`config.mk`:
```
export PLATFORM = ihp-sg13g2
export DESIGN_NAME = ps2_mouse_packet_rx
export DESIGN_NICKNAME = d
export VERILOG_FILES = /design/src/rtl/ps2_mouse_packet_rx.sv
export SDC_FILE = /design/constraint.sdc
export NUM_CORES = 1
export LEC_CHECK = 0
export BUFFER_PORTS_ARGS = -buffer_cell sg13g2_buf_2
export CAP_MARGIN = 20
export CORE_ASPECT_RATIO = 1.25
export CORE_MARGIN = 35
export CORE_UTILIZATION = 54
export CTS_CLUSTER_SIZE = 4
export DETAILED_ROUTE_END_ITERATION = 12
export PLACE_DENSITY = 0.75
export RECOVER_POWER = 100
export SLEW_MARGIN = 15
export SYNTH_ARGS = -nofsm -noshare
export SYNTH_HDL_FRONTEND = slang
export SYNTH_SLANG_ARGS = --single-unit
```
`constraint.sdc`:
```
create_clock -name clk -period 4 [get_ports clk]
set_input_delay 0.4 -clock clk [delete_from_list [all_inputs] [get_ports clk]]
set_output_delay 0.4 -clock clk [all_outputs]
set_load 0.005 [all_outputs]
```
`src/rtl/ps2_mouse_packet_rx.sv`:
```
// PS/2 mouse receiver: sync/filter PS2Clk+PS2Data, deserialise 11-bit frames, assemble 3-byte packets.
// Latency: packet outputs update 1 cycle after the final stop-bit fall event (2 + FILTER_LEN cycles after the PS2Clk edge).
// Backpressure: none; outputs hold until the next packet, packet_valid/frame_err are single-cycle strobes.
module ps2_mouse_packet_rx #(
    parameter int FILTER_LEN     = 4,
    parameter int TIMEOUT_CYCLES = 50000
) (
    input  logic        clk,
    input  logic        reset,
    input  logic        PS2Clk,
    input  logic        PS2Data,
    output logic [8:0]  dx,
    output logic [8:0]  dy,
    output logic        left,
    output logic        right,
    output logic        middle,
    output logic        overflow,
    output logic        packet_valid,
    output logic        frame_err
);

    localparam int FW = $clog2(FILTER_LEN + 1);
    localparam int TW = $clog2(TIMEOUT_CYCLES + 1);
    localparam logic [FW-1:0] FLT_LAST = FW'(FILTER_LEN - 1);
    localparam logic [TW-1:0] TMO_LAST = TW'(TIMEOUT_CYCLES - 1);

    typedef enum logic [1:0] {S_IDLE, S_DATA, S_PARITY, S_STOP} state_t;

    logic          clk_s1, clk_s2, dat_s1, dat_s2;
    logic          fclk;
    logic [FW-1:0] flt_cnt;
    logic          fall_evt;

    state_t        state, state_nxt;
    logic [7:0]    shift_dat;
    logic [2:0]    bit_cnt;
    logic          par_bit;
    logic [TW-1:0] tmo_cnt;

    logic          tmo_hit, frame_good, byte_ok, frame_bad;

    logic [1:0]    pkt_idx;
    logic [7:0]    hdr;
    logic [7:0]    x_byte;

    // Two-flop synchronisers; idle level of both lines is high
    always_ff @(posedge clk) begin
        if (reset) begin
            clk_s1 <= 1'b1;
            clk_s2 <= 1'b1;
            dat_s1 <= 1'b1;
            dat_s2 <= 1'b1;
        end else begin
            clk_s1 <= PS2Clk;
            clk_s2 <= clk_s1;
            dat_s1 <= PS2Data;
            dat_s2 <= dat_s1;
        end
    end

    // Clock filter: fclk follows clk_s2 only after FILTER_LEN consecutive differing samples
    always_ff @(posedge clk) begin
        if (reset) begin
            fclk    <= 1'b1;
            flt_cnt <= '0;
        end else if (clk_s2 == fclk) begin
            flt_cnt <= '0;
        end else if (flt_cnt == FLT_LAST) begin
            fclk    <= clk_s2;
            flt_cnt <= '0;
        end else begin
            flt_cnt <= flt_cnt + 1'b1;
        end
    end

    // Bit event is the cycle in which fclk is about to drop; data is sampled in that same cycle
    assign fall_evt = fclk & ~clk_s2 & (flt_cnt == FLT_LAST);

    // Frame FSM state register
    always_ff @(posedge clk) begin
        if (reset) state <= S_IDLE;
        else       state <= state_nxt;
    end

    // Frame FSM next-state; a timeout only fires when no bit event competes with it
    always_comb begin
        state_nxt = state;
        if (tmo_hit) begin
            state_nxt = S_IDLE;
        end else if (fall_evt) begin
            case (state)
                S_IDLE:   state_nxt = dat_s2 ? S_IDLE : S_DATA;
                S_DATA:   state_nxt = (bit_cnt == 3'd7) ? S_PARITY : S_DATA;
                S_PARITY: state_nxt = S_STOP;
                default:  state_nxt = S_IDLE;
            endcase
        end
    end

    // Frame FSM outputs: byte acceptance, frame errors and timeout detection
    always_comb begin
        tmo_hit    = (state != S_IDLE) && !fall_evt && (tmo_cnt == TMO_LAST);
        frame_good = (^{shift_dat, par_bit}) & dat_s2;
        byte_ok    = fall_evt && (state == S_STOP) && frame_good;
        frame_bad  = (fall_evt && (state == S_STOP) && !frame_good) || tmo_hit;
    end

    // Frame datapath: LSB-first shift, bit count, parity capture, inactivity counter
    always_ff @(posedge clk) begin
        if (reset) begin
            shift_dat <= '0;
            bit_cnt   <= '0;
            par_bit   <= 1'b0;
            tmo_cnt   <= '0;
        end else begin
            if (fall_evt || state == S_IDLE) tmo_cnt <= '0;
            else                             tmo_cnt <= tmo_cnt + 1'b1;
            if (fall_evt) begin
                case (state)
                    S_IDLE:   bit_cnt <= '0;
                    S_DATA: begin
                        shift_dat <= {dat_s2, shift_dat[7:1]};
                        bit_cnt   <= bit_cnt + 1'b1;
                    end
                    S_PARITY: par_bit <= dat_s2;
                    default:  ;
                endcase
            end
        end
    end

    // Packet assembler: header needs bit3 set to resync; any frame error restarts the packet
    always_ff @(posedge clk) begin
        if (reset) begin
            pkt_idx      <= '0;
            hdr          <= '0;
            x_byte       <= '0;
            dx           <= '0;
            dy           <= '0;
            left         <= 1'b0;
            right        <= 1'b0;
            middle       <= 1'b0;
            overflow     <= 1'b0;
            packet_valid <= 1'b0;
            frame_err    <= 1'b0;
        end else begin
            packet_valid <= 1'b0;
            frame_err    <= frame_bad;
            if (frame_bad) begin
                pkt_idx <= '0;
            end else if (byte_ok) begin
                case (pkt_idx)
                    2'd0: begin
                        if (shift_dat[3]) begin
                            hdr     <= shift_dat;
                            pkt_idx <= 2'd1;
                        end
                    end
                    2'd1: begin
                        x_byte  <= shift_dat;
                        pkt_idx <= 2'd2;
                    end
                    2'd2: begin
                        dx           <= {hdr[4], x_byte};
                        dy           <= {hdr[5], shift_dat};
                        left         <= hdr[0];
                        right        <= hdr[1];
                        middle       <= hdr[2];
                        overflow     <= hdr[6] | hdr[7];
                        packet_valid <= 1'b1;
                        pkt_idx      <= 2'd0;
                    end
                    default: pkt_idx <= 2'd0;
                endcase
            end
        end
    end

endmodule

```
==> impl_metrics.json, run 1 <==
{
  "synth.avg_cell_area_sq_um": 17.1,
  "finalCriticalPeriod_ns": 1.96,
  "run_status": "finished with violations",
  "critical_path_fanout_max": 8,
  "path_clk_slew_ns": 0.03,
  "hp-class": "input pin to flop",
  "clkPwrFrac_pct": 31.5,
  "endpoint_kind": "flop",
  "nNetsFinal": 527,
  "htree_num_levels": 4,
  "design.core.area_sq_um": 12000,
  "timing.critical_path.to": "dy[0]",
  "worst_slew_pin_slew_ns": 0.481,
  "finalHoldViolations": 0,
  "grt_overflow_total": 0,
  "clockBufferDepth": 2,
  "r2r_slack_ns": 2.04,
  "vdd_ir_drop_max_v": 0.00192,
  "timing.rr.end": "dy[0]",
  "internal_power_mw": 1.37,
  "final-max-slew-violation-count": 0,
  "critical_path_depth": 9,
  "route.detailed.vias_per_inst": 5.41,
  "tap-cell-count": 0,
  "sw_frac_of_total_pct": 13.4,
  "floorplan.rows": 32,
  "cts.sinks": 79,
  "start_util_pct": 55.9,
  "syn2layout_area_growth_pct": 17.8,
  "r2r_startpoint": "shift_dat[7]",
  "die_outline_area_sq_um": 33000,
  "final_layout_size_suffix_gt1_share_pct": 4.21,
  "port-buffer-count": 27,
  "route.vias.total": 2826,
  "routed-wl-metal4_um": 278,
  "synth.cell_area_sq_um": 6710,
  "finish.instance_area_sq_um": 7910,
  "pins_over_their_fanout_limit": 1,
  "yosys_register_bits": 79,
  "yosys_warnings": 1,
  "gp_congestion": 0.472,
  "tritoncts_clock_tree": "built",
  "drv.max_cap_violation_count": 0,
  "final.fill_count": 625,
  "avgRoutedWirePerCell_um": 20.8,
  "grt_pass1_vias": 2840,
  "p_switching_mw": 0.213,
  "routed-wl-metal3_um": 4390,
  "die_y_um": 195,
  "detail_route.iter0.violations": 129,
  "cp_slowest_stage_delay_ns": 0.35,
  "crit_path_launch_type": "flop",
  "drc": 0,
  "postRouteWirelength_um": 10800,
  "finClkSkew_ns": 0.00898,
  "cp_data_required_time_ns": 4.21,
  "post_cts.repair.setup_buffers": 0,
  "worst_r2r_path_depth": 9,
  "period_share_pct": 49.0,
  "grt_util_all_layers_pct": 4.56,
  "cp_top_family": "XOR/XNOR gates",
  "synth.lib_cells_used.distinct": 27,
  "ctsRootBufferMaster": "buf_4",
  "cellLeakagePower_nw": 284,
  "powerDensity_nw_per_um2": 200,
  "grt_start_max_net_pins": 17,
  "totalPowerFinal_mw": 1.58,
  "highest_signal_layer": "Metal4",
  "worst_skew_pair.late_latency_ns": 0.34,
  "timing.critical_path.cells": "xnor2_1, xnor2_1, xnor2_1, mux2_1, buf_1, buf_1, buf_1, nand2_1, a21oi_1",
  "grt_setup_unrepaired": "false",
  "power_frac_comb_pct": 1.2,
  "dp_hpwl_um": 8310,
  "detail-route-antenna-nets": 0,
  "crit_type": "flop to flop",
  "metal2Wirelength_um": 6170,
  "post_cts_resized": 0,
  "tritoncts.num_buffers": 17,
  "setup_total_negative_slack_ns": 0,
  "global_route_wire_length_before_repair_um": 17500,
  "seq_power_share_pct": 67.3,
  "max_freq_ghz": 0.510,
  "count_of_antenna_diodes_in_the_layout": 0,
  "post_dp_cell_area_sq_um": 7570,
  "drt_pre_antenna_iters": 4,
  "critPathLaunch": "shift_dat[7]",
  "relSlewSlack_pct": 80.8,
  "die-width_um": 170,
  "floorplan.io_pins": 28,
  "final-setup-viol-count": 0,
  "violated_checks": "max-fanout violations",
  "timing.critical_path.buf_inv": 3,
  "ctsHoldBuffers": 0,
  "synth_sequential_area_ratio_pct": 57.6,
  "antenna_violations_before_repair": 0,
  "post_synth_inst_count": 392,
  "critical-path-slowest-cell": "xnor2_1",
  "synth_top_flop_cell": "dfrbpq_1",
  "cp_data_arrival_time_ns": 2.17
}
## cells in the mapped netlist, drive strengths merged (6+ instances only)
library cell	number	share of area, %
a21oi	51	6.9
buf	19	2.1
dfrbpq	79	58
inv	12	0.97
mux2	7	2.0
nand2	85	9.2
nand2b	9	1.2
nand3	7	0.95
nand4	12	1.9
nor2	32	3.5
nor3	12	1.6
nor4	6	1.1
o21ai	13	1.8
or2	6	0.81
xnor2	21	4.5
xor2	6	1.3
## per-stage QoR
step,setup WS (ns),std cells,utilization (%),hold slack [ns]
CTS,2.09,522,66.3,0.220
finish,2.04,522,65.8,0.227
detailed placement,2.14,504,63.0,0.273
global placement,2.24,504,63.0,0.260
global route,1.90,522,65.8,0.202
floorplan,2.59,470,-,0.249
## cell usage in the layout, fill, tap and decap left out, types with 7 or more instances in the layout
master / netlist / final
nor2_1: 32 / 32
tiehi: 1 / 79
o21ai_1: 13 / 13
nand3_1: 7 / 7
nand2_1: 85 / 85
nand4_1: 12 / 12
buf_8: 0 / 16
a21oi_1: 51 / 51
xnor2_1: 21 / 21
nand2b_1: 9 / 9
inv_1: 12 / 13
buf_1: 17 / 50
dfrbpq_1: 79 / 79
nor3_1: 12 / 12
## flip-flops by register name (all words and copies together) (netlist names), 2 cells and up
name and cells:
bit_cnt 3, dy 9, dx 9, shift_dat 8
tmo_cnt 16, state 2, pkt_idx 2, hdr 7
flt_cnt 3, x_byte 8
## worst min path at each step
stage / from / endpoint / slack [ns] / depth (start not counted)
final: PS2Clk / clk_s1 / 0.23 / 2
after global routing: PS2Clk / clk_s1 / 0.20 / 2
after CTS: PS2Clk / clk_s1 / 0.22 / 2
after detailed placement: clk_s1 / clk_s2 / 0.27 / 1
after global placement: flt_cnt[2] / flt_cnt[2] / 0.26 / 2
after floorplan: flt_cnt[2] / flt_cnt[2] / 0.25 / 2
## area by class of cell
type | instances | area [sq um] | area share [%]
clock buffers | 17 | 392 | 4.96
tie cells | 79 | 573 | 7.25
clock inverters | 1 | 5.44 | 0.0688
inverters | 12 | 65.3 | 0.826
flip-flops and latches | 79 | 3870 | 48.9
multi-input cells | 281 | 2610 | 33.0
repair buffers | 53 | 390 | 4.93
## per-layer routing
layer | global-route usage [%] | up-vias
Metal3 | 6.73 | 51
Metal5 | 0 | -
Metal4 | 0 | 0
Metal2 | 12.0 | 1222
Metal1 | - | 1553
## power by group through the flow
stage	registers (mW)	clock network [mW]	logic, mW
after global placement	1.08	0	0.0178
after global routing	1.06	0.538	0.0223
final	1.07	0.499	0.0193
after floorplan	1.08	0	0.0143
after CTS	1.07	0.509	0.0181
after detailed placement	1.08	0	0.0181
## cells by family after synthesis
kind of cell / Yosys count / synth area share [%]
flops: 79 / 57.6
xor+xnor: 27 / 5.84
simple gates: 180 / 22.1
other cells: 1 / 0.108
mux: 7 / 2.03
compound gates: 67 / 9.16
buf+inv: 31 / 3.08
Note: power is estimated with default switching activity, not from simulation.
==> run 2: changes to the inputs <==
- CORE_UTILIZATION: 54 -> 53
- PLACE_DENSITY: 0.75 -> 0.77
- clock period: 4 -> 1.6 ns (I/O delays scaled with it)
==> impl_metrics.json, run 2 (synthesized netlist as in run 1, its figures left out) <==
{
  "grt_overflow_total": 0,
  "final_layout_size_suffix_gt1_share_pct": 4.63,
  "setup_slack_ns": 0.173,
  "final-setup-viol-count": 0,
  "internal_power_mw": 3.43,
  "finClkSkew_ns": 0.00961,
  "route.detailed.vias_per_inst": 5.39,
  "syn2layout_area_growth_pct": 21.0,
  "tritoncts.num_buffers": 17,
  "worst_slew_pin_slew_ns": 0.268,
  "global_route_wire_length_before_repair_um": 17800,
  "port-buffer-count": 27,
  "run_status": "finished with violations",
  "totalPowerFinal_mw": 3.95,
  "critical-path-slowest-cell": "mux2_1",
  "post-place-cells": 518,
  "dp_hpwl_um": 8560,
  "detailedPlace.worstSlack_ns": 0.136,
  "crit_type": "flop to flop",
  "relSlewSlack_pct": 89.3,
  "die_outline_area_sq_um": 33400,
  "cp_data_required_time_ns": 1.80,
  "sw_frac_of_total_pct": 13.2,
  "ctsRootBufferMaster": "buf_4",
  "setup_total_negative_slack_ns": 0,
  "floorplan.io_pins": 28,
  "hold-path-cell-count": 2,
  "largest_register_ff_count": 16,
  "cp_slowest_stage_delay_ns": 0.23,
  "cts.sinks": 79,
  "worst_r2r_path_depth": 8,
  "gp_congestion": 0.494,
  "critical_path_fanout_max": 8,
  "worst_skew_pair.late_latency_ns": 0.33,
  "biggestRegsByFlops": "tmo_cnt (16), dx (9), dy (9)",
  "powerDensity_nw_per_um2": 486,
  "clockBufferDepth": 2,
  "path_clk_slew_ns": 0.03,
  "grt_util_all_layers_pct": 4.60,
  "top_register": "tmo_cnt",
  "tap-cell-count": 0,
  "cellLeakagePower_nw": 279,
  "cp_data_arrival_time_ns": 1.63,
  "drt_pre_antenna_iters": 4,
  "pins_over_their_fanout_limit": 1,
  "power_frac_comb_pct": 1.3,
  "endpoint_kind": "flop",
  "drv.max_cap_violation_count": 0,
  "finish.instance_area_sq_um": 8120,
  "start_util_pct": 55.3,
  "htree_num_levels": 4,
  "layout_common_cells": "nand2_1, dfrbpq_1, tiehi",
  "final-instance-count-excl-fill": 540,
  "timing.critical_path.cells": "nand2b_1, nor4_2, buf_8, and3_1, mux2_1, buf_8, nand2_1, a21oi_1",
  "hp-class": "flop to flop",
  "violated_checks": "max-fanout violations",
  "whs_ns": 0.271,
  "detail_route.iter0.violations": 159,
  "p_switching_mw": 0.522,
  "floorplan.rows": 32,
  "antenna_violations_before_repair": 0,
  "nNetsFinal": 545,
  "vdd_ir_drop_max_v": 0.00519,
  "grt_start_max_net_pins": 17,
  "grt_setup_unrepaired": "false",
  "layout.cells.most_common": "nand2_1",
  "die-width_um": 171,
  "postRouteWirelength_um": 10700,
  "finalHoldViolations": 0,
  "die_y_um": 196,
  "clkPwrFrac_pct": 31.2,
  "route.vias.total": 2909,
  "tritoncts_clock_tree": "built",
  "post-route-util_pct": 67.0,
  "drc": 0,
  "period_share_pct": 89.2,
  "final.fill_count": 636,
  "grt_pass1_vias": 2932,
  "count_of_antenna_diodes_in_the_layout": 0,
  "max_freq_ghz": 0.701,
  "seq_power_share_pct": 67.4,
  "detail-route-antenna-nets": 0,
  "crit_path_launch_type": "flop",
  "crit_top_cell": "buf_8",
  "avgRoutedWirePerCell_um": 19.9,
  "design.core.area_sq_um": 12100,
  "post_dp_cell_area_sq_um": 7710,
  "finalCriticalPeriod_ns": 1.43,
  "final-max-slew-violation-count": 0
}
run 2: cell types whose count changed in the layout (fill, tap and decap cells not counted):
cell / delta
buf_2: -1
buf_1: +13
buf_8: +3
nor4_2: +1
dlygate4sd3_1: +3
nor4_1: -1
run 2: metal layers:
metal   up-vias  GRT usage [%]  wire [um]
Metal5        -              0         14
Metal3       70           6.35       3960
Metal2     1239           12.7       6280
Metal4        2              0        461
Metal1     1598              -          -
run 2: worst paths after layout:
check	startpoint	slack (ns)	endpoint
worst max-delay path	clk_s2	0.17	dx[6]
worst min-delay path	flt_cnt[2]	0.27	flt_cnt[2]
worst max register to register	clk_s2	0.17	dx[6]
worst min register to register	flt_cnt[2]	0.27	flt_cnt[2]
run 2: power by group through the flow:
stage	logic [mW]	registers [mW]	clock network, mW
final	0.0520	2.66	1.23
after global routing	0.0594	2.66	1.34
after CTS	0.0495	2.66	1.27
after detailed placement	0.0451	2.69	0
after global placement	0.0445	2.69	0
after floorplan	0.0356	2.69	0
run 2: critical path, delay by kind of cell (launching register included):
| family | cells | cell delay [ns] |
|---|---|---|
| AO/OA/AOI/OAI | 1 | 0.07 |
| flip-flops | 1 | 0.19 |
| AND/OR/NAND/NOR | 4 | 0.54 |
| buffers and inverters | 2 | 0.27 |
| multiplexers | 1 | 0.23 |
run 2: cell type report:
| type | count | area [sq um] | area share, % |
|---|---|---|---|
| sequential | 79 | 3870 | 47.6 |
| multi-input combinational | 281 | 2620 | 32.3 |
| timing repair buffer | 71 | 595 | 7.32 |
| tie | 79 | 573 | 7.06 |
| clock buffer | 17 | 392 | 4.82 |
| inverter | 12 | 65.3 | 0.804 |
| clock inverter | 1 | 5.44 | 0.0670 |
run 2: timing repair:
action                     4_1_cts  5_1_grt
setup buffers                    0        1
setup endpoints to repair        0       13
hold endpoints to repair         3        0
hold buffers                     3        0
resized for setup                0        0
==> run 3: changes to the inputs <==
- CORE_MARGIN: 35 -> 25
- CORE_UTILIZATION: 53 -> 54
- CTS_BUF_LIST: not set -> sg13g2_buf_8
- PLACE_DENSITY: 0.77 -> 0.78
==> impl_metrics.json, run 3 (synthesized netlist as in run 1, its figures left out) <==
{
  "run_status": "finished with violations",
  "violated_checks": "max-fanout violations",
  "post_dp_cell_area_sq_um": 7670,
  "drv.max_cap_violation_count": 0,
  "gp_congestion": 0.500,
  "drt_pre_antenna_iters": 4,
  "cellLeakagePower_nw": 276,
  "syn2layout_area_growth_pct": 20.3,
  "timing.critical_path.buf_inv": 2,
  "grt_pass1_vias": 2874,
  "nNetsFinal": 544,
  "critical_path_depth": 8,
  "final-max-slew-violation-count": 0,
  "count_of_antenna_diodes_in_the_layout": 0,
  "cp_data_arrival_time_ns": 1.55,
  "die-width_um": 150,
  "floorplan.rows": 32,
  "detail-route-antenna-nets": 0,
  "grt_util_all_layers_pct": 5.93,
  "start_util_pct": 56.1,
  "route.vias.total": 2929,
  "antenna_violations_before_repair": 0,
  "finish.instance_area_sq_um": 8080,
  "tritoncts.num_buffers": 17,
  "final-setup-viol-count": 0,
  "final.fill_count": 602,
  "layout.cells.most_common": "nand2_1",
  "worst_r2r_path_depth": 8,
  "whs_ns": 0.0998,
  "period_share_pct": 90.4,
  "timing.rr.end": "dx[0]",
  "r2r_startpoint": "shift_dat[5]",
  "finalCriticalPeriod_ns": 1.45,
  "detailedPlace.worstSlack_ns": 0.0999,
  "path_clk_slew_ns": 0.03,
  "pins_over_their_fanout_limit": 1,
  "critical-path-slowest-cell": "mux2_2",
  "relSlewSlack_pct": 89.3,
  "finalHoldViolations": 0,
  "biggestRegsByFlops": "tmo_cnt (16), dx (9), dy (9)",
  "drc": 0,
  "die_y_um": 175,
  "top_register": "tmo_cnt",
  "grt_setup_unrepaired": "false",
  "critPathLaunch": "shift_dat[5]",
  "critical_path_fanout_max": 8,
  "post_cts_resized": 0,
  "setup_total_negative_slack_ns": 0,
  "port-buffer-count": 27,
  "setup_slack_ns": 0.153,
  "cp_top_family": "XOR/XNOR gates",
  "powerDensity_nw_per_um2": 492,
  "ctsHoldBuffers": 0,
  "grt_overflow_total": 0,
  "final-instance-count-excl-fill": 539,
  "detail_route.iter0.violations": 186,
  "worst_skew_pair.late_latency_ns": 0.23,
  "tritoncts_clock_tree": "built",
  "global_route_wire_length_before_repair_um": 17500,
  "timing.critical_path.cells": "xnor2_1, xnor2_1, xnor2_1, buf_1, mux2_2, buf_2, nand2_1, a21oi_1",
  "crit_top_cell": "xnor2_1",
  "postRouteWirelength_um": 10600,
  "timing.critical_path.to": "dx[0]",
  "largest_register_ff_count": 16,
  "post-place-cells": 517,
  "design.core.area_sq_um": 12000,
  "cp_slowest_stage_delay_ns": 0.26,
  "floorplan.io_pins": 28,
  "layout_common_cells": "nand2_1, dfrbpq_1, tiehi",
  "max_freq_ghz": 0.691,
  "final_layout_size_suffix_gt1_share_pct": 5.19,
  "worst_slew_pin_slew_ns": 0.269,
  "totalPowerFinal_mw": 3.98,
  "post-route-util_pct": 67.5,
  "clockBufferDepth": 2,
  "finClkSkew_ns": 0.00407,
  "grt_start_max_net_pins": 17,
  "tap-cell-count": 0,
  "die_outline_area_sq_um": 26200,
  "post_cts.repair.setup_buffers": 0,
  "dp_hpwl_um": 8200,
  "r2r_slack_ns": 0.15,
  "hp-class": "input pin to flop",
  "crit_type": "flop to flop",
  "cp_data_required_time_ns": 1.70,
  "htree_num_levels": 4,
  "route.detailed.vias_per_inst": 5.43,
  "endpoint_kind": "flop",
  "vdd_ir_drop_max_v": 0.00474,
  "cts.sinks": 79,
  "ctsRootBufferMaster": "buf_8",
  "crit_path_launch_type": "flop",
  "avgRoutedWirePerCell_um": 19.7
}
[run 3: changes by cell type in the layout (fill, tap and decap cells not counted), moves of 2 or more]
cell           previous run  this run
buf_2                     2         4
mux2_1                    5         2
buf_1                    63        65
mux2_2                    2         5
dlygate4sd3_1             3         0
[run 3: report_power, final]
group | switching [mW] | total, mW | internal, mW
sequential | 0.00198 | 2.67 | 2.67
combinational | 0.0388 | 0.0475 | 0.00861
clock | 0.488 | 1.26 | 0.773
total | 0.528 | 3.98 | 3.45
[run 3: per-layer routing]
metal | track usage, % | vias to the layer above | wire length (um)
Metal1 | - | 1594 | -
Metal2 | 16.3 | 1263 | 6070
Metal3 | 8.17 | 72 | 4100
Metal4 | 0.0693 | 0 | 426
Metal5 | 0 | - | 0
[run 3: how the worst min path moves through the flow]
stage               start          to  slack (ns)  cells past startpoint
2_1_floorplan  flt_cnt[2]  flt_cnt[2]        0.25                      2
3_3_place_gp   flt_cnt[2]  flt_cnt[2]        0.26                      2
3_5_place_dp       dat_s1      dat_s2        0.27                      1
4_1_cts           PS2Data      dat_s1        0.08                      2
5_1_grt           PS2Data      dat_s1        0.08                      2
6_report          PS2Data      dat_s1         0.1                      2
[run 3: final cells by class]
class	instances	area [sq um]	share of cell area, %
clock buffers	17	401	4.97
inverters	12	65.3	0.809
clock inverters	1	5.44	0.0674
repair buffers	70	532	6.58
tie cells	79	573	7.10
flip-flops and latches	79	3870	47.9
multi-input cells	281	2630	32.6
